The PDK used here is ASAP7 with modified .lib files: the timing, capacitance and power values were changed, while the .lef, .gds and wire RC files are unchanged. All results below are for the modified .lib, and differ from what the original PDK gives.

[src/rtl/rst_sequencer.sv]
// Reset release sequencer: holds all domain resets, waits for a stable lock,
// then releases one reset per gap interval in index order.
module rst_sequencer #(
    parameter int STAGES      = 3,
    parameter int HOLD_CYCLES = 16,
    parameter int LOCK_CYCLES = 8,
    parameter int GAP_CYCLES  = 4
) (
    input  logic              CLK_I,
    input  logic              RST_I,
    input  logic              LOCK_I,
    output logic [STAGES-1:0] RST_O,
    output logic              DONE_O
);

    // state     | meaning
    // ASSERT    | all resets held, counting the minimum hold time
    // WAIT_LOCK | all resets held, counting consecutive lock-high cycles
    // RELEASE   | releasing one reset bit per gap interval
    // DONE      | all resets released
    localparam logic [1:0] ST_ASSERT    = 2'd0;
    localparam logic [1:0] ST_WAIT_LOCK = 2'd1;
    localparam logic [1:0] ST_RELEASE   = 2'd2;
    localparam logic [1:0] ST_DONE      = 2'd3;

    localparam int MAX_HL = (HOLD_CYCLES > LOCK_CYCLES) ? HOLD_CYCLES : LOCK_CYCLES;
    localparam int MAX_C  = (MAX_HL > GAP_CYCLES) ? MAX_HL : GAP_CYCLES;
    localparam int CNT_W  = $clog2(MAX_C) + 1;
    localparam int IDX_W  = $clog2(STAGES) + 1;

    localparam logic [CNT_W-1:0] HOLD_LAST = CNT_W'(HOLD_CYCLES - 1);
    localparam logic [CNT_W-1:0] LOCK_LAST = CNT_W'(LOCK_CYCLES - 1);
    localparam logic [CNT_W-1:0] GAP_LAST  = CNT_W'(GAP_CYCLES - 1);
    localparam logic [IDX_W-1:0] IDX_LAST  = IDX_W'(STAGES - 1);

    logic [1:0]        r_state;
    logic [CNT_W-1:0]  r_cnt;
    logic [IDX_W-1:0]  r_idx;
    logic [STAGES-1:0] r_rst;
    logic              r_done;
    logic [STAGES-1:0] w_clear_mask;

    always_comb begin
        w_clear_mask = '0;
        for (int i = 0; i < STAGES; i++) begin
            if (r_idx == IDX_W'(i)) begin
                w_clear_mask[i] = 1'b1;
            end
        end
    end

    always_ff @(posedge CLK_I) begin
        if (RST_I) begin
            r_state <= ST_ASSERT;
            r_cnt   <= '0;
            r_idx   <= '0;
            r_rst   <= '1;
            r_done  <= 1'b0;
        end else begin
            case (r_state)
                ST_ASSERT: begin
                    r_rst  <= '1;
                    r_done <= 1'b0;
                    if (r_cnt == HOLD_LAST) begin
                        r_state <= ST_WAIT_LOCK;
                        r_cnt   <= '0;
                    end else begin
                        r_cnt <= r_cnt + 1'b1;
                    end
                end
                ST_WAIT_LOCK: begin
                    if (!LOCK_I) begin
                        r_cnt <= '0;
                    end else if (r_cnt == LOCK_LAST) begin
                        r_state <= ST_RELEASE;
                        r_cnt   <= '0;
                        r_idx   <= '0;
                    end else begin
                        r_cnt <= r_cnt + 1'b1;
                    end
                end
                ST_RELEASE: begin
                    // Lock loss beats a release landing on the same edge.
                    if (!LOCK_I) begin
                        r_state <= ST_ASSERT;
                        r_cnt   <= '0;
                        r_idx   <= '0;
                        r_rst   <= '1;
                        r_done  <= 1'b0;
                    end else if (r_cnt == GAP_LAST) begin
                        r_rst <= r_rst & ~w_clear_mask;
                        r_cnt <= '0;
                        r_idx <= r_idx + 1'b1;
                        if (r_idx == IDX_LAST) begin
                            r_state <= ST_DONE;
                            r_done  <= 1'b1;
                        end
                    end else begin
                        r_cnt <= r_cnt + 1'b1;
                    end
                end
                ST_DONE: begin
                    if (!LOCK_I) begin
                        r_state <= ST_ASSERT;
                        r_cnt   <= '0;
                        r_idx   <= '0;
                        r_rst   <= '1;
                        r_done  <= 1'b0;
                    end else begin
                        r_cnt  <= '0;
                        r_rst  <= '0;
                        r_done <= 1'b1;
                    end
                end
                default: begin
                    r_state <= ST_ASSERT;
                    r_cnt   <= '0;
                    r_idx   <= '0;
                    r_rst   <= '1;
                    r_done  <= 1'b0;
                end
            endcase
        end
    end

    assign RST_O  = r_rst;
    assign DONE_O = r_done;

endmodule

[config.mk]
export PLATFORM = asap7
export DESIGN_NAME = rst_sequencer
export DESIGN_NICKNAME = d
export VERILOG_FILES = /design/src/rtl/rst_sequencer.sv
export SDC_FILE = /design/constraint.sdc
export NUM_CORES = 1
export LEC_CHECK = 0
export ABC_AREA = 1
export ABC_CLOCK_PERIOD_IN_PS = 210
export BUFFER_PORTS_ARGS = -buffer_cell BUFx2_ASAP7_75t_R
export CORE_AREA = 3 3 8.9 9.1
export CORNER = TC
export CTS_CLUSTER_SIZE = 40
export DETAILED_ROUTE_END_ITERATION = 6
export DIE_AREA = 0 0 11.9 12.1
export GPL_TIMING_DRIVEN = 0
export PLACE_DENSITY = 0.56
export SLEW_MARGIN = 30
export SYNTH_ARGS = -nofsm -noshare
export SYNTH_HDL_FRONTEND = slang
export SYNTH_SLANG_ARGS = --single-unit
export TC_NLDM_LIB_FILES = /design/modified/asap7sc7p5t_AO_RVT_TT_nldm_211120.lib /design/modified/asap7sc7p5t_INVBUF_RVT_TT_nldm_220122.lib /design/modified/asap7sc7p5t_OA_RVT_TT_nldm_211120.lib /design/modified/asap7sc7p5t_SIMPLE_RVT_TT_nldm_211120.lib /design/modified/asap7sc7p5t_SEQ_RVT_TT_nldm_220123.lib
[constraint.sdc]
# times in ps, capacitances in fF
create_clock -name CLK_I -period 210 [get_ports CLK_I]
set_input_delay 21 -clock CLK_I [delete_from_list [all_inputs] [get_ports CLK_I]]
set_output_delay 21 -clock CLK_I [all_outputs]
set_load 5 [all_outputs]
[asap7_excerpts/config.mk]
# Some lines of asap7/config.mk
# A value set with ?= is a default, which the design's own settings replace.
export DONT_USE_CELLS          = *x1p*_ASAP7* *xp*_ASAP7*
export DONT_USE_CELLS          += SDF* ICG*
export IO_PLACER_H             ?= M4
export IO_PLACER_V             ?= M5
export MIN_ROUTING_LAYER       ?= M2
export MIN_CLK_ROUTING_LAYER   ?= M4
export MAX_ROUTING_LAYER       ?= M7
[asap7_excerpts/tech.lef]
# Some lines of asap7/lef/asap7_tech_1x_201209.lef
LAYER M1
  TYPE ROUTING ;
  DIRECTION VERTICAL ;
  PITCH 0.036 ;
  WIDTH 0.018 ;
END M1
LAYER M2
  TYPE ROUTING ;
  DIRECTION HORIZONTAL ;
  WIDTH 0.018 ;
  PITCH 0.045 0.036 ;
END M2
LAYER M3
  TYPE ROUTING ;
  DIRECTION VERTICAL ;
  PITCH 0.036 ;
  WIDTH 0.018 ;
END M3
LAYER M4
  TYPE ROUTING ;
  DIRECTION HORIZONTAL ;
  PITCH 0.048 ;
  WIDTH 0.024 ;
END M4
LAYER M5
  TYPE ROUTING ;
  DIRECTION VERTICAL ;
  PITCH 0.048 ;
  WIDTH 0.024 ;
END M5
LAYER M6
  TYPE ROUTING ;
  DIRECTION HORIZONTAL ;
  PITCH 0.064 ;
  WIDTH 0.032 ;
END M6
LAYER M7
  TYPE ROUTING ;
  DIRECTION VERTICAL ;
  PITCH 0.064 ;
  WIDTH 0.032 ;
  TYPE ROUTING ;
  DIRECTION VERTICAL ;
END M7
# Some lines of asap7/lef/asap7sc7p5t_28_R_1x_220121a.lef
SITE asap7sc7p5t
  CLASS CORE ;
  SIZE 0.054 BY 0.270 ;
END asap7sc7p5t
[asap7_excerpts/setRC.tcl]
# Some lines of asap7/setRC.tcl
# Resistance in kohm and capacitance in fF, per um of wire. Final timing uses extracted values instead.
set_layer_rc -layer M2 -resistance 4.62311E-02 -capacitance 1.84542E-01
set_layer_rc -layer M3 -resistance 3.63251E-02 -capacitance 1.53955E-01
set_layer_rc -layer M4 -resistance 2.03083E-02 -capacitance 1.89434E-01
set_layer_rc -layer M5 -resistance 1.93005E-02 -capacitance 1.71593E-01
set_layer_rc -layer M6 -resistance 1.18619E-02 -capacitance 1.76146E-01
set_layer_rc -layer M7 -resistance 1.25311E-02 -capacitance 1.47030E-01
set_wire_rc -signal -resistance 3.23151E-02 -capacitance 1.73323E-01
set_wire_rc -clock -resistance 5.13971E-02 -capacitance 1.44549E-01
[asap7_excerpts/modified/cells.lib]
/* modified .lib (not the original values) */
/* Excerpt of the modified library that the flow read. It holds, for a selection of cell families,
   the type with the most instances after synthesis of the first run. It also covers part of the
   worst setup path after layout of the first run. Some of that path's arcs have their delay table,
   with only the index points near the path's slews and loads. The other tables are samples, cut to
   their first index points. Units and nominal conditions, the same in each file, are given once.
   Other cells, attributes and tables are omitted. */
/* /design/modified/asap7sc7p5t_AO_RVT_TT_nldm_211120.lib (modified) */
library (asap7sc7p5t_AO_RVT_TT_nldm_211120) {
  delay_model : table_lookup;
  capacitive_load_unit (1,ff);
  leakage_power_unit : "1pW";
  time_unit : "1ps";
  voltage_unit : "1V";
  nom_voltage : 0.7;
  lu_table_template (delay_template_7x7_x1) {
    variable_1 : input_net_transition;
    variable_2 : total_output_net_capacitance;
  }
  power_lut_template (power_template_7x7_x1) {
    variable_1 : input_transition_time;
    variable_2 : total_output_net_capacitance;
  }
  cell (AO21x1_ASAP7_75t_R) {
    area : 0.08748;
    leakage_power () {
      value : 115.266;
    }
    pin (Y) {
      direction : output;
      function : "(A1 * A2) + (B)";
      timing () {
        related_pin : "A1";
        timing_sense : positive_unate;
        timing_type : combinational;
        cell_rise (delay_template_7x7_x1) {
          index_1 ("5, 10");
          index_2 ("0.72, 1.44, 2.88");
          values ( \
            "16.4919, 19.7289, 25.6107", \
            "17.5878, 20.8231, 26.6996" \
          );
        }
      }
      internal_power () {
        related_pin : "B";
        when : "(!A1 * !A2)";
        rise_power (power_template_7x7_x1) {
          index_1 ("5, 10");
          index_2 ("0.72, 1.44");
          values ( \
            "0.0970291, 0.100921", \
            "0.0930355, 0.0967075" \
          );
        }
      }
    }
    pin (A1) {
      direction : input;
      capacitance : 0.66723;
    }
    pin (A2) {
      direction : input;
      capacitance : 0.684024;
    }
    pin (B) {
      direction : input;
      capacitance : 0.684884;
    }
  }
}
/* /design/modified/asap7sc7p5t_INVBUF_RVT_TT_nldm_220122.lib (modified) */
library (asap7sc7p5t_INVBUF_RVT_TT_nldm_211120) {
  lu_table_template (delay_template_7x7_x1) {
    variable_1 : input_net_transition;
    variable_2 : total_output_net_capacitance;
  }
  power_lut_template (power_template_7x7_x1) {
    variable_1 : input_transition_time;
    variable_2 : total_output_net_capacitance;
  }
  cell (INVx1_ASAP7_75t_R) {
    area : 0.04374;
    leakage_power () {
      value : 46.0429;
    }
    pin (Y) {
      direction : output;
      function : "!A";
      internal_power () {
        related_pin : "A";
        rise_power (power_template_7x7_x1) {
          index_1 ("5, 10, 20");
          index_2 ("0.72, 1.44");
          values ( \
            "0.11185, 0.114776", \
            "0.106938, 0.109699", \
            "0.105216, 0.106961" \
          );
        }
      }
    }
    pin (A) {
      direction : input;
      capacitance : 0.768711;
    }
  }
  cell (INVx4_ASAP7_75t_R) {
    area : 0.08748;
    pin (Y) {
      direction : output;
      function : "!A";
      timing () {
        related_pin : "A";
        timing_sense : negative_unate;
        timing_type : combinational;
        cell_fall (delay_template_7x7_x1) {
          index_1 ("10, 20");
          index_2 ("2.88, 5.76");
          values ( \
            "5.91496, 7.94182", \
            "7.74994, 10.4489" \
          );
        }
      }
    }
    pin (A) {
      direction : input;
      capacitance : 2.8972;
    }
  }
}
/* /design/modified/asap7sc7p5t_OA_RVT_TT_nldm_211120.lib (modified) */
library (asap7sc7p5t_OA_RVT_TT_nldm_211120) {
  lu_table_template (delay_template_7x7_x1) {
    variable_1 : input_net_transition;
    variable_2 : total_output_net_capacitance;
  }
  cell (OAI21x1_ASAP7_75t_R) {
    area : 0.11664;
    leakage_power () {
      value : 126.077;
    }
    pin (Y) {
      direction : output;
      function : "(!A1 * !A2) + (!B)";
      timing () {
        related_pin : "A2";
        timing_sense : negative_unate;
        timing_type : combinational;
        cell_rise (delay_template_7x7_x1) {
          index_1 ("5, 10, 20");
          index_2 ("2.88, 5.76");
          values ( \
            "17.6688, 28.1546", \
            "18.9722, 29.4854", \
            "21.4847, 32.0072" \
          );
        }
      }
    }
    pin (A1) {
      direction : input;
      capacitance : 1.16802;
    }
    pin (A2) {
      direction : input;
      capacitance : 1.00012;
    }
    pin (B) {
      direction : input;
      capacitance : 1.31322;
    }
  }
}
/* /design/modified/asap7sc7p5t_SIMPLE_RVT_TT_nldm_211120.lib (modified) */
library (asap7sc7p5t_SIMPLE_RVT_TT_nldm_211120) {
  lu_table_template (delay_template_7x7_x1) {
    variable_1 : input_net_transition;
    variable_2 : total_output_net_capacitance;
  }
  cell (AND2x2_ASAP7_75t_R) {
    area : 0.08748;
    leakage_power () {
      value : 106.348;
    }
    pin (Y) {
      direction : output;
      function : "(A * B)";
    }
    pin (A) {
      direction : input;
      capacitance : 0.63799;
    }
    pin (B) {
      direction : input;
      capacitance : 0.694745;
    }
  }
  cell (AND3x4_ASAP7_75t_R) {
    area : 0.20412;
    pin (Y) {
      direction : output;
      function : "(A * B * C)";
      timing () {
        related_pin : "A";
        timing_sense : positive_unate;
        timing_type : combinational;
        cell_rise (delay_template_7x7_x1) {
          index_1 ("5, 10, 20");
          index_2 ("2.88, 5.76");
          values ( \
            "20.491, 23.9146", \
            "21.7048, 24.9996", \
            "24.0474, 27.4528" \
          );
        }
      }
    }
    pin (A) {
      direction : input;
      capacitance : 1.31328;
    }
    pin (B) {
      direction : input;
      capacitance : 1.25775;
    }
    pin (C) {
      direction : input;
      capacitance : 1.29992;
    }
  }
  cell (NAND3x1_ASAP7_75t_R) {
    area : 0.16038;
    leakage_power () {
      value : 153.252;
    }
    pin (Y) {
      direction : output;
      function : "(!A) + (!B) + (!C)";
      timing () {
        related_pin : "A";
        timing_sense : negative_unate;
        timing_type : combinational;
        cell_rise (delay_template_7x7_x1) {
          index_1 ("5, 10, 20");
          index_2 ("0.72, 1.44, 2.88");
          values ( \
            "11.4692, 15.2362, 22.2609", \
            "13.4028, 17.1913, 24.2352", \
            "17.3617, 21.2892, 28.23" \
          );
        }
      }
    }
    pin (A) {
      direction : input;
      capacitance : 1.13835;
    }
    pin (B) {
      direction : input;
      capacitance : 1.10909;
    }
    pin (C) {
      direction : input;
      capacitance : 1.06304;
    }
  }
  cell (NOR2x1_ASAP7_75t_R) {
    area : 0.08748;
    leakage_power () {
      value : 55.8027;
    }
    pin (Y) {
      direction : output;
      function : "(!A * !B)";
      timing () {
        related_pin : "B";
        timing_sense : negative_unate;
        timing_type : combinational;
        cell_fall (delay_template_7x7_x1) {
          index_1 ("40, 80, 160");
          index_2 ("1.44, 2.88");
          values ( \
            "22.7063, 30.397", \
            "30.1142, 40.7211", \
            "40.4276, 54.8584" \
          );
        }
      }
    }
    pin (A) {
      direction : input;
      capacitance : 0.961306;
    }
    pin (B) {
      direction : input;
      capacitance : 0.976493;
    }
  }
  cell (OR3x1_ASAP7_75t_R) {
    area : 0.08748;
    leakage_power () {
      value : 123.483;
    }
    pin (Y) {
      direction : output;
      function : "(A) + (B) + (C)";
      timing () {
        related_pin : "C";
        timing_sense : positive_unate;
        timing_type : combinational;
        cell_fall (delay_template_7x7_x1) {
          index_1 ("10, 20, 40, 80");
          index_2 ("0.72, 1.44");
          values ( \
            "26.4573, 29.7304", \
            "28.3579, 31.6264", \
            "31.7139, 35.0146", \
            "36.5192, 39.9602" \
          );
        }
      }
    }
    pin (A) {
      direction : input;
      capacitance : 0.692066;
    }
    pin (B) {
      direction : input;
      capacitance : 0.647083;
    }
    pin (C) {
      direction : input;
      capacitance : 0.647417;
    }
  }
  cell (XNOR2x2_ASAP7_75t_R) {
    area : 0.16038;
    leakage_power () {
      value : 231.806;
    }
    pin (Y) {
      direction : output;
      function : "(A * B) + (!A * !B)";
      timing () {
        related_pin : "A";
        timing_sense : positive_unate;
        timing_type : combinational;
        when : "B";
        cell_rise (delay_template_7x7_x1) {
          index_1 ("5, 10");
          index_2 ("1.44, 2.88, 5.76");
          values ( \
            "26.1426, 30.5545, 38.1312", \
            "27.521, 31.9323, 39.5105" \
          );
        }
      }
    }
    pin (A) {
      direction : input;
      capacitance : 1.2839;
    }
    pin (B) {
      direction : input;
      capacitance : 1.24126;
    }
  }
}
/* /design/modified/asap7sc7p5t_SEQ_RVT_TT_nldm_220123.lib (modified) */
library (asap7sc7p5t_SEQ_RVT_TT_nldm_220123) {
  lu_table_template (delay_template_7x7) {
    variable_1 : input_net_transition;
    variable_2 : total_output_net_capacitance;
  }
  power_lut_template (passive_power_template_7x1) {
    variable_1 : input_transition_time;
  }
  cell (DFFHQNx1_ASAP7_75t_R) {
    area : 0.2916;
    leakage_power () {
      value : 153.924;
    }
    pin (QN) {
      direction : output;
      function : "IQN";
    }
    pin (CLK) {
      direction : input;
      capacitance : 0.583925;
      internal_power () {
        when : "(!D * !QN)";
        fall_power (passive_power_template_7x1) {
          index_1 ("5, 10");
          values ( \
            "0.591052, 0.587517" \
          );
        }
      }
    }
    pin (D) {
      direction : input;
      capacitance : 0.687351;
    }
    ff (IQN,IQNN) {
      clocked_on : "CLK";
      next_state : "!D";
    }
  }
  cell (DFFHQNx2_ASAP7_75t_R) {
    area : 0.30618;
    pin (QN) {
      direction : output;
      function : "IQN";
      timing () {
        related_pin : "CLK";
        timing_sense : non_unate;
        timing_type : rising_edge;
        cell_fall (delay_template_7x7) {
          index_1 ("10, 20, 40");
          index_2 ("2.88, 5.76, 11.52");
          values ( \
            "66.0357, 75.6208, 89.6241", \
            "69.4128, 78.9939, 92.9981", \
            "75.1848, 84.7698, 98.7769" \
          );
        }
      }
    }
    pin (CLK) {
      direction : input;
      capacitance : 0.584077;
    }
    pin (D) {
      direction : input;
      capacitance : 0.687606;
    }
    ff (IQN,IQNN) {
      clocked_on : "CLK";
      next_state : "!D";
    }
  }
}
The following results are with the modified .lib, not the original.
== The excerpt's cells in the synthesized netlist of the first run ==
{| class="wikitable"
|+ Cells by type
! cell !! number !! area of all instances (um^2)
|-
| INVx1 || 24 || 1.050
|-
| DFFHQNx1 || 14 || 4.082
|-
| AO21x1 || 13 || 1.137
|-
| AND2x2 || 10 || 0.875
|-
| OR3x1 || 10 || 0.875
|-
| OAI21x1 || 7 || 0.816
|-
| NOR2x1 || 4 || 0.350
|-
| NAND3x1 || 3 || 0.481
|-
| AND3x4 || 1 || 0.204
|-
| XNOR2x2 || 1 || 0.160
|-
| INVx4 || 1 || 0.087
|-
| other types (10) || 24 || 2.624
|-
| all cells || 112 || 12.743
|}

== Worst setup path after layout of the first run, arc by arc ==
Loads are pin plus wire capacitance. Wire resistance can move a delay away from a plain table lookup.

* Path kind: register to register
* Launch clock arrival: 44.9 ps

{| class="wikitable"
|+ Arcs
! cell !! timing arc !! transitions !! wire delay to the input (ps) !! input slew (ps) !! fanout !! load capacitance (fF) !! arc delay (ps)
|-
| DFFHQNx2 || CLK -> QN || rise -> fall || 0.0 || 28.0 || 2 || 4.96 || 78.3
|-
| INVx4 || A -> Y || fall -> rise || 0.6 || 40.6 || 4 || 3.90 || 13.3
|-
| AND3x4 || A -> Y || rise -> rise || 0.4 || 15.9 || 2 || 3.97 || 24.2
|-
| INVx4 || A -> Y || rise -> fall || 0.3 || 14.3 || 2 || 1.99 || 6.0
|-
| OAI21x1 || A2 -> Y || fall -> rise || 0.1 || 5.7 || 4 || 4.67 || 24.2
|-
| NOR2x1 || B -> Y || rise -> fall || 0.3 || 45.6 || 3 || 2.51 || 29.6
|-
| OR3x1 || C -> Y || fall -> fall || 0.2 || 32.7 || 1 || 0.92 || 31.4
|-
| INVx1 || A -> Y || fall -> rise || 0.1 || 12.2 || 1 || 0.77 || 7.6
|}

* Arrival: 261.7 ps
* Data required time: 246.4 ps
* Path slack: -15.3 ps

The following results are with the modified .lib, not the original.
==> results.toml, run 1 <==
[die]
initial_core_util_pct = 38.54
die_h_um = 12.10
rows = 21
coreArea_um2 = 33.07
io_pins = 7
dieArea_um2 = 144.0
die_w_um = 11.90

[sta]
setup_tns_ps = -100.8
fmax_mhz = 4439
setup_slack_ps = -15.27
finalClockSkew_ps = 5.143
fin_crit_ps = 225.3
slew-limit-headroom_pct = 78.24
fin_crit_sh_pct = 107.3
setup_viol = 12
final-hold-violation-count = 0
timing.hold.ws_ps = 5.863
rsz0062_at_grt = "true"
drv_slew = 0
tightest_slew_ps = 69.63

[clock_network]
clkTransAtPathRegs_ps = 32
cts_tree = "built"
cts_max_level = 1
cts-root-buf = "BUFx2"
clock_path_buffers = 2
numCtsBuffers = 3
insertion_delay_ps = 47
clock_sinks = 14

[setup_path]
path_max_fanout = 4
cp-end-kind = "register"
timing_worst_setup_path_type = "register to register"
critPathRequiredTime_ps = 246
critPathArrivalTime_ps = 262
cp-start-kind = "register"

[logic_synthesis]
synth_top_area_cell = "DFFHQNx1"
synth_area_leaders = "DFFHQNx1 (32%), AO21x1 (8.9%), INVx1 (8.2%)"
synth_area_per_cell_um2 = 0.1138
post_synth_num_cell_types = 21
synth_fp_nets = 115
netlist_area_um2 = 12.74
ys_ff_latch = 14
ys_warn_count = 1
synth_top_area_share_pct = 32.04
synthCells = 112
yosysSeqAreaShare_pct = 32.04

[outcome]
failed_checks = "negative setup slack"
status = "finished with violations"

[pwr]
powerDensity_nw_per_um2 = 15340
p_int_mw = 0.1640
p_leak_nw = 15.48
power_frac_clock_pct = 22.4
pwr-share-seq_pct = 41.7
vdd.ir_drop.worst_mv = 7.719
p_sw_share_pct = 35.33
p_comb_share_pct = 36.0
switchingPower_mw = 0.08960

[drt]
top_layer_used = "M5"
first_iter_violations = 11
vias_per_cell = 5.283
wl_m4_um = 11
drc = 0
dr.pass1.iters = 2
wl_m3_um = 118
route.detailed.wl_per_inst_um = 1.289
postRouteAntennaNets = 0
wl_um = 232
vias = 951
wl_m2_um = 89

[placed_design]
placed_area_um2 = 14.43
dp_slack_ps = -34.45
dp_hpwl_um = 177.4
routabilityCongestion = 0.4439
portBuffers = 6

[grt]
track_usage_pct = 2.123
grt_pass1_wl_um = 394
grt_overflow = 0
grt_pass1_vias = 936
grt_max_degree = 10

[finish]
drive_gt1_share_pct = 37.68
antenna_cells = 0
fin_nets = 142
area_growth_pct = 29.75
design_area_um2 = 16.53
fill_cells = 194

[min_path]
hold_class = "input port to register"

[flow_run]
maxCapViolCount = 0
-- kinds of logic (layout without fill, tap and decap cells) --
logic type / Yosys count / count (layout) / share of synthesized area, %
XOR/XNOR: 2 / 2 / 2.517
AO/OA/AOI/OAI: 27 / 27 / 22.88
flip-flops: 14 / 14 / 32.04
buffers and inverters: 26 / 52 / 9.382
AND/OR/NAND/NOR: 43 / 43 / 33.18
-- metrics by stage --
step | instances | utilization, % | total power, mW
after global routing | 180 | 50.00 | 0.2634
after floorplan | 112 | - | 0.1790
after CTS | 178 | 49.21 | 0.2520
final | 180 | 50.00 | 0.2536
after detailed placement | 160 | 43.65 | 0.1877
after global placement | 160 | 43.65 | 0.1870
-- registers in the layout (all words and copies together) (netlist names) --
| name | flops |
|---|---|
| RST_O | 3 |
| r_cnt | 5 |
| r_state | 2 |
| DONE_O | 1 |
| r_idx | 3 |
-- timing repair --
item / 4_1_cts / 5_1_grt
resized for setup: 7 / 3
setup buffers: 13 / 2
pin swaps: 9 / 7
endpoints found under the setup margin: 14 / 13
hold endpoints to repair: 2 / 0
hold buffers: 1 / 0
gates cloned: 0 / 0
-- per-layer routing --
| metal | global-route usage, % | up-vias |
|---|---|---|
| M6 | 0 | 0 |
| M2 | 3.877 | 505 |
| M1 | - | 416 |
| M3 | 4.377 | 20 |
| M4 | 1.186 | 10 |
| M7 | 0 | - |
| M5 | 0.8852 | 0 |
-- cell usage in the layout (no fill, tap or decap) --
cell type,instances
AND2x2,8
AND2x4,2
AND3x1,10
AND3x4,1
AND4x1,1
AO21x1,13
AO31x2,1
AOI211x1,1
AOI21x1,3
BUFx2,10
BUFx3,14
BUFx6f,1
BUFx8,1
DFFHQNx1,12
DFFHQNx2,2
INVx1,21
INVx2,2
INVx3,1
INVx4,2
NAND2x1,1
NAND2x2,1
NAND3x1,3
NOR2x1,4
NOR2x2,2
OA21x2,2
OAI21x1,7
OR3x1,10
XNOR2x2,1
XOR2x2,1
-- final cells by class --
type,count,area (um2),area share (%)
Clock buffer,4,0.3937,2.381
Inverter,26,1.283,7.760
Multi-Input combinational cell,72,7.640,46.21
Sequential cell,14,4.112,24.87
Tap cell,42,1.225,7.407
Timing Repair Buffer,22,1.881,11.38
-- worst max-delay path, stage by stage, from the launching register on --
cell and delay [ps]:
DFFHQNx2 78, INVx4 13, AND3x4 24, INVx4 6, OAI21x1 24, NOR2x1 30, OR3x1 31, INVx1 8
-- worst paths after layout --
path | startpoint | to | slack [ps] | depth (start not counted)
max | r_state[1]$_SDFFE_PP0P_ | r_cnt[1]$_SDFF_PP0_ | -15 | 7
min | RST_I | r_cnt[2]$_SDFF_PP0_ | 6 | 4
max reg2reg | r_state[1]$_SDFFE_PP0P_ | r_cnt[1]$_SDFF_PP0_ | -15 | 7
min reg2reg | RST_O[2]$_SDFFE_PP1P_ | RST_O[2]$_SDFFE_PP1P_ | 64 | 2
-- power by group through the flow --
stage	registers (mW)	clock network, mW	logic [mW]
6_report	0.106	0.0567	0.0913
5_1_grt	0.106	0.0613	0.0958
4_1_cts	0.105	0.0581	0.0885
3_5_place_dp	0.110	0	0.0772
3_3_place_gp	0.110	0	0.0768
2_1_floorplan	0.109	0	0.0696
-- synthesized netlist by cell type, drive strengths merged --
library cell,number
AOI21,3
AO31,1
AOI211,1
NAND2,2
AND2,10
XOR2,1
DFFHQN,14
AND3,11
OA21,2
NOR2,6
AO21,13
NAND3,3
AND4,1
OR3,10
OAI21,7
XNOR2,1
INV,26
(Power assumes the default switching activity.)
==> run 2: changes to the inputs <==
--- a/config.mk
+++ b/config.mk
@@ -5,14 +5,14 @@
 export SDC_FILE = /design/constraint.sdc
 export NUM_CORES = 1
 export LEC_CHECK = 0
-export ABC_AREA = 1
+export ABC_AREA = 0
 export ABC_CLOCK_PERIOD_IN_PS = 210
 export BUFFER_PORTS_ARGS = -buffer_cell BUFx2_ASAP7_75t_R
-export CORE_AREA = 3 3 8.9 9.1
+export CORE_AREA = 3 3 8.7 8.9
 export CORNER = TC
 export CTS_CLUSTER_SIZE = 40
 export DETAILED_ROUTE_END_ITERATION = 6
-export DIE_AREA = 0 0 11.9 12.1
+export DIE_AREA = 0 0 11.7 11.9
 export GPL_TIMING_DRIVEN = 0
 export PLACE_DENSITY = 0.56
 export SLEW_MARGIN = 30
The following results are with the modified .lib, not the original.
==> results.toml, run 2 <==
[outcome]
status = "finished with violations"
failed_checks = "negative setup slack"

[grt]
use_m2_pct = 3.964
grt_pass1_wl_um = 354
track_usage_pct = 1.970
busiest_layer = "M2"
grt_max_degree = 11
grt_overflow = 0
grt_pass1_vias = 796
grtUsagem3_pct = 3.709
gr-usage-m4_pct = 1.345

[die]
dieArea_um2 = 139.2
die_h_um = 11.90
io_pins = 7
initial_core_util_pct = 38.57
die_w_um = 11.70
coreArea_um2 = 30.62
rows = 20

[finish]
area_growth_pct = 19.87
final_common_cell = "DFFHQNx1"
regArea_um2 = 4.082
design_area_um2 = 14.16
final_cell_mix = "DFFHQNx1 (14), INVx1 (12), BUFx2 (11)"
antenna_cells = 0
drive_gt1_share_pct = 37.38
multi_input_area_um2 = 7.013
fin_nets = 112
fill_cells = 157
largest_reg_flops = 5
top_register = "r_cnt"

[setup_path]
cp-start-kind = "register"
timing_worst_setup_path_type = "register to register"
path_max_fanout = 5
cp-end-kind = "register"
critPathRequiredTime_ps = 256
critPathArrivalTime_ps = 262

[pwr]
p_leak_nw = 12.09
finalPower_mw = 0.1399
powerDensity_nw_per_um2 = 9879
vdd.ir_drop.worst_mv = 5.527

[sta]
tightest_slew_ps = 55.49
setup_viol = 4
timing.hold.ws_ps = 2.051
finalClockSkew_ps = 3.347
rsz0062_at_grt = "true"
fin_crit_ps = 216.1
setup_slack_ps = -6.093
setup_tns_ps = -14.14
drv_slew = 0
fin_crit_sh_pct = 102.9
fmax_mhz = 4628
final-hold-violation-count = 0
slew-limit-headroom_pct = 82.66

[logic_synthesis]
ys_warn_count = 1
yosysMostFrequentCell = "DFFHQNx1"
synth_area_leaders = "DFFHQNx1 (35%), AND3x1 (6.7%), NAND2x1 (5.9%)"
synth_top_area_cell = "DFFHQNx1"
yosys-top-cells-count = "DFFHQNx1 (14), INVx1 (12), AND3x1 (9), NAND2x1 (8), AO21x1 (7)"
synth_top_area_share_pct = 34.57
synthFlopType = "DFFHQNx1"
netlist_area_um2 = 11.81
async_flop_share_pct = 0
synthCells = 95
post_synth_num_cell_types = 29
ys_ff_latch = 14
yosysSeqAreaShare_pct = 34.57
synth_area_per_cell_um2 = 0.1243
synth_fp_nets = 98

[clock_network]
cts-root-buf = "BUFx2"
clock_path_buffers = 2
insertion_delay_ps = 45
cts_tree = "built"
clock_sinks = 14
cts_max_level = 1
clkTransAtPathRegs_ps = 28
numCtsBuffers = 3

[placed_design]
placed_area_um2 = 13.41
routabilityCongestion = 0.4546
dp_hpwl_um = 167.3
portBuffers = 5

[drt]
vias = 873
drc = 0
dr.pass1.iters = 3
postRouteAntennaNets = 0
route.detailed.wl_per_inst_um = 1.490
wl_um = 219
vias_per_cell = 5.939
first_iter_violations = 9

[flow_run]
maxCapViolCount = 0

[min_path]
hold_class = "input port to register"
-- run 2: cell count changes after synthesis, moves of 4 or more --
cell     before  now
NAND2x1       2    8
AO21x1       13    7
AND2x2       10    2
OR3x1        10    2
INVx1        24   12
OAI21x1       7    3
OA211x2       0    4
-- run 2: power by group --
group / leakage (nW) / switching (mW) / internal [mW] / total [mW]
clock network: 0.217 / 0.0293 / 0.0124 / 0.0416
registers: 2.05 / 0.00234 / 0.0826 / 0.0849
logic: 9.82 / 0.00650 / 0.00679 / 0.0133
total: 12.1 / 0.0381 / 0.102 / 0.140
-- run 2: cell families (layout without fill, tap and decap cells) --
kind of cell	count (synthesis)	count (layout)	synth area share [%]
and+or+nand+nor	38	38	31.23
AOI/OAI and AO/OA	25	25	25.19
buffers and inverters	17	29	7.654
DFF	14	14	34.57
xor gates and xnor gates	1	1	1.358
-- run 2: metrics by stage --
stage	setup WS, ps	util (%)	instances
2_1_floorplan	0.6686	-	95
3_3_place_gp	-8.437	43.81	140
3_5_place_dp	-8.249	43.81	140
4_1_cts	-5.981	45.76	146
5_1_grt	-10.58	46.24	147
6_report	-6.093	46.24	147
-- run 2: critical path, stage by stage (launching register included) --
cell and delay, ps:
DFFHQNx1 75, OR3x2 47, OR5x1 49, AND3x1 16
OA211x2 28
-- run 2: per-layer routing --
| layer | up-vias | wire length (um) |
|---|---|---|
| M4 | 9 | 20 |
| M1 | 368 | - |
| M6 | 0 | 0 |
| M2 | 455 | 84 |
| M5 | 0 | 7 |
| M7 | - | 0 |
| M3 | 41 | 107 |
-- run 2: cell type report --
class | count | share of cell area [%]
multi-input cells | 64 | 49.54
inverters | 13 | 4.222
clock buffers | 3 | 1.545
flip-flops and latches | 14 | 28.84
plain buffers | 4 | 2.678
repair buffers | 9 | 4.943
well taps | 40 | 8.239
-- run 2: timing repair --
item / in CTS / in global routing
hold buffers: 1 / 0
endpoints found under the hold margin: 1 / 0
endpoints found under the setup margin: 6 / 8
gates resized for setup: 3 / 1
setup buffers: 2 / 1
pin swaps: 7 / 7
-- run 2: final timing paths --
path                             from                      end  slack [ps]  cells past startpoint
setup / recovery  r_cnt[2]$_SDFF_PP0_    r_idx[1]$_SDFFE_PP0P_          -6                      4
hold reg to reg   DONE_O$_SDFFE_PP0P_      DONE_O$_SDFFE_PP0P_          56                      1
hold / removal                 LOCK_I  r_state[1]$_SDFFE_PP0P_           2                      3
setup reg to reg  r_cnt[2]$_SDFF_PP0_    r_idx[1]$_SDFFE_PP0P_          -6                      4
==> run 3: changes to the inputs <==
--- a/config.mk
+++ b/config.mk
@@ -6,7 +6,7 @@
 export NUM_CORES = 1
 export LEC_CHECK = 0
 export ABC_AREA = 0
-export ABC_CLOCK_PERIOD_IN_PS = 210
+export ABC_CLOCK_PERIOD_IN_PS = 200
 export BUFFER_PORTS_ARGS = -buffer_cell BUFx2_ASAP7_75t_R
 export CORE_AREA = 3 3 8.7 8.9
 export CORNER = TC
@@ -14,7 +14,7 @@
 export DETAILED_ROUTE_END_ITERATION = 6
 export DIE_AREA = 0 0 11.7 11.9
 export GPL_TIMING_DRIVEN = 0
-export PLACE_DENSITY = 0.56
+export PLACE_DENSITY = 0.54
 export SLEW_MARGIN = 30
 export SYNTH_ARGS = -nofsm -noshare
 export SYNTH_HDL_FRONTEND = slang
==> constraint.sdc (replaced) <==
# times in ps, capacitances in fF
create_clock -name CLK_I -period 200 [get_ports CLK_I]
set_input_delay 20 -clock CLK_I [delete_from_list [all_inputs] [get_ports CLK_I]]
set_output_delay 20 -clock CLK_I [all_outputs]
set_load 5 [all_outputs]
The following results are with the modified .lib, not the original.
==> results.toml, run 3 (synthesized netlist as in run 2, its figures left out) <==
[die]
coreArea_um2 = 30.62
rows = 20
dieArea_um2 = 139.2
die_w_um = 11.70
initial_core_util_pct = 38.57
die_h_um = 11.90
io_pins = 7

[drt]
route.detailed.wl_per_inst_um = 1.510
drc = 0
vias = 860
postRouteAntennaNets = 0
wl_um = 228
dr.pass1.iters = 2
vias_per_cell = 5.695
first_iter_violations = 15

[sta]
timing.hold.ws_ps = 1.284
drv_slew = 0
rsz0062_at_grt = "true"
finalClockSkew_ps = 3.727
fmax_mhz = 4658
fin_crit_ps = 214.7
setup_viol = 9
tightest_slew_ps = 57.62
final-hold-violation-count = 0
setup_slack_ps = -14.67
fin_crit_sh_pct = 107.3
setup_tns_ps = -61.84
slew-limit-headroom_pct = 81.99

[setup_path]
crit_family = "simple AND/OR/NAND/NOR gates"
critPathArrivalTime_ps = 261
path_max_fanout = 5
crit_buf_inv = 0
critPathRequiredTime_ps = 246
timing_worst_setup_path_type = "register to register"
cp-end-kind = "register"
slowest_delay_ps = 75
cp-start-kind = "register"
cp_cell_sequence = "OR3x2 > OR5x1 > AND3x1 > OA211x2"
slowest_stage = "DFFHQNx1"

[finish]
fill_cells = 169
area_growth_pct = 24.81
largest_reg_flops = 5
design_area_um2 = 14.74
final_cell_mix = "DFFHQNx1 (14), INVx1 (12), BUFx2 (12)"
multi_input_area_um2 = 7.115
top_register = "r_cnt"
drive_gt1_share_pct = 39.64
final_common_cell = "DFFHQNx1"
fin_nets = 115
antenna_cells = 0
regArea_um2 = 4.082

[clock_network]
cts_tree = "built"
cts-root-buf = "BUFx2"
clock_sinks = 14
clkTransAtPathRegs_ps = 31
cts_max_level = 1
clock_path_buffers = 2
insertion_delay_ps = 46
numCtsBuffers = 3

[placed_design]
dp_slack_ps = -17.96
placed_area_um2 = 13.59
routabilityCongestion = 0.4489
portBuffers = 5
dp_hpwl_um = 174.2

[grt]
track_usage_pct = 2.045
grt_overflow = 0
grt_pass1_wl_um = 372
grt_max_degree = 11
grt_pass1_vias = 866

[outcome]
status = "finished with violations"
failed_checks = "negative setup slack"

[pwr]
finalPower_mw = 0.1637
powerDensity_nw_per_um2 = 11100
p_leak_nw = 13.20
vdd.ir_drop.worst_mv = 6.070

[min_path]
hold_class = "input port to register"

[flow_run]
maxCapViolCount = 0
run 3: changes by cell type in the layout (fill, tap and decap cells not counted):
cell    delta
BUFx6f     +1
BUFx3      +1
BUFx8      +1
AND3x2     -1
BUFx2      +1
AND3x4     +1
run 3: report_power, final:
| part | internal, mW | switching [mW] | leakage [nW] |
|---|---|---|---|
| registers | 0.0867 | 0.00245 | 2.05 |
| clock network | 0.0267 | 0.0330 | 0.470 |
| logic | 0.00762 | 0.00724 | 10.7 |
| total | 0.121 | 0.0427 | 13.2 |
run 3: metal layers:
metal  vias to the layer above  routed length, um  track usage (%)
M5                           0                  1           0.5280
M3                          19                112            3.928
M4                           2                 15           0.9156
M1                         375                  -                -
M6                           0                  0                0
M2                         464                 99            4.534
M7                           -                  0                0
run 3: repair_timing:
item / in CTS / in global routing
pin swaps: 12 / 7
resized for setup: 2 / 0
gates cloned: 0 / 0
hold buffers: 2 / 0
endpoints found under the setup margin: 11 / 12
setup buffers: 5 / 0
endpoints found under the hold margin: 1 / 0
run 3: final cells by class:
cell class,count,share of cell area (%)
multi-input cells,64,48.27
flip-flops and latches,14,27.70
well taps,40,7.913
repair buffers,12,6.825
inverters,13,4.055
clock buffers,4,2.671
plain buffers,4,2.572
run 3: path summary, 6_finish.rpt:
path	startpoint	to	slack, ps	cells past startpoint
setup / recovery	r_cnt[0]$_SDFF_PP0_	r_idx[1]$_SDFFE_PP0P_	-15	4
hold / removal	RST_I	r_state[1]$_SDFFE_PP0P_	1	3
setup reg to reg	r_cnt[0]$_SDFF_PP0_	r_idx[1]$_SDFFE_PP0P_	-15	4
hold reg to reg	DONE_O$_SDFFE_PP0P_	DONE_O$_SDFFE_PP0P_	56	1
run 3: through the flow:
step / instances / util (%)
6_report: 151 / 48.14
5_1_grt: 151 / 48.14
4_1_cts: 151 / 48.14
3_5_place_dp: 140 / 44.38
3_3_place_gp: 140 / 44.38
2_1_floorplan: 95 / -
run 3: worst reg2reg max path, stage by stage (launching register included):
cell and delay (ps):
DFFHQNx1 75, OR3x2 45, OR5x1 50, AND3x1 18, OA211x2 29
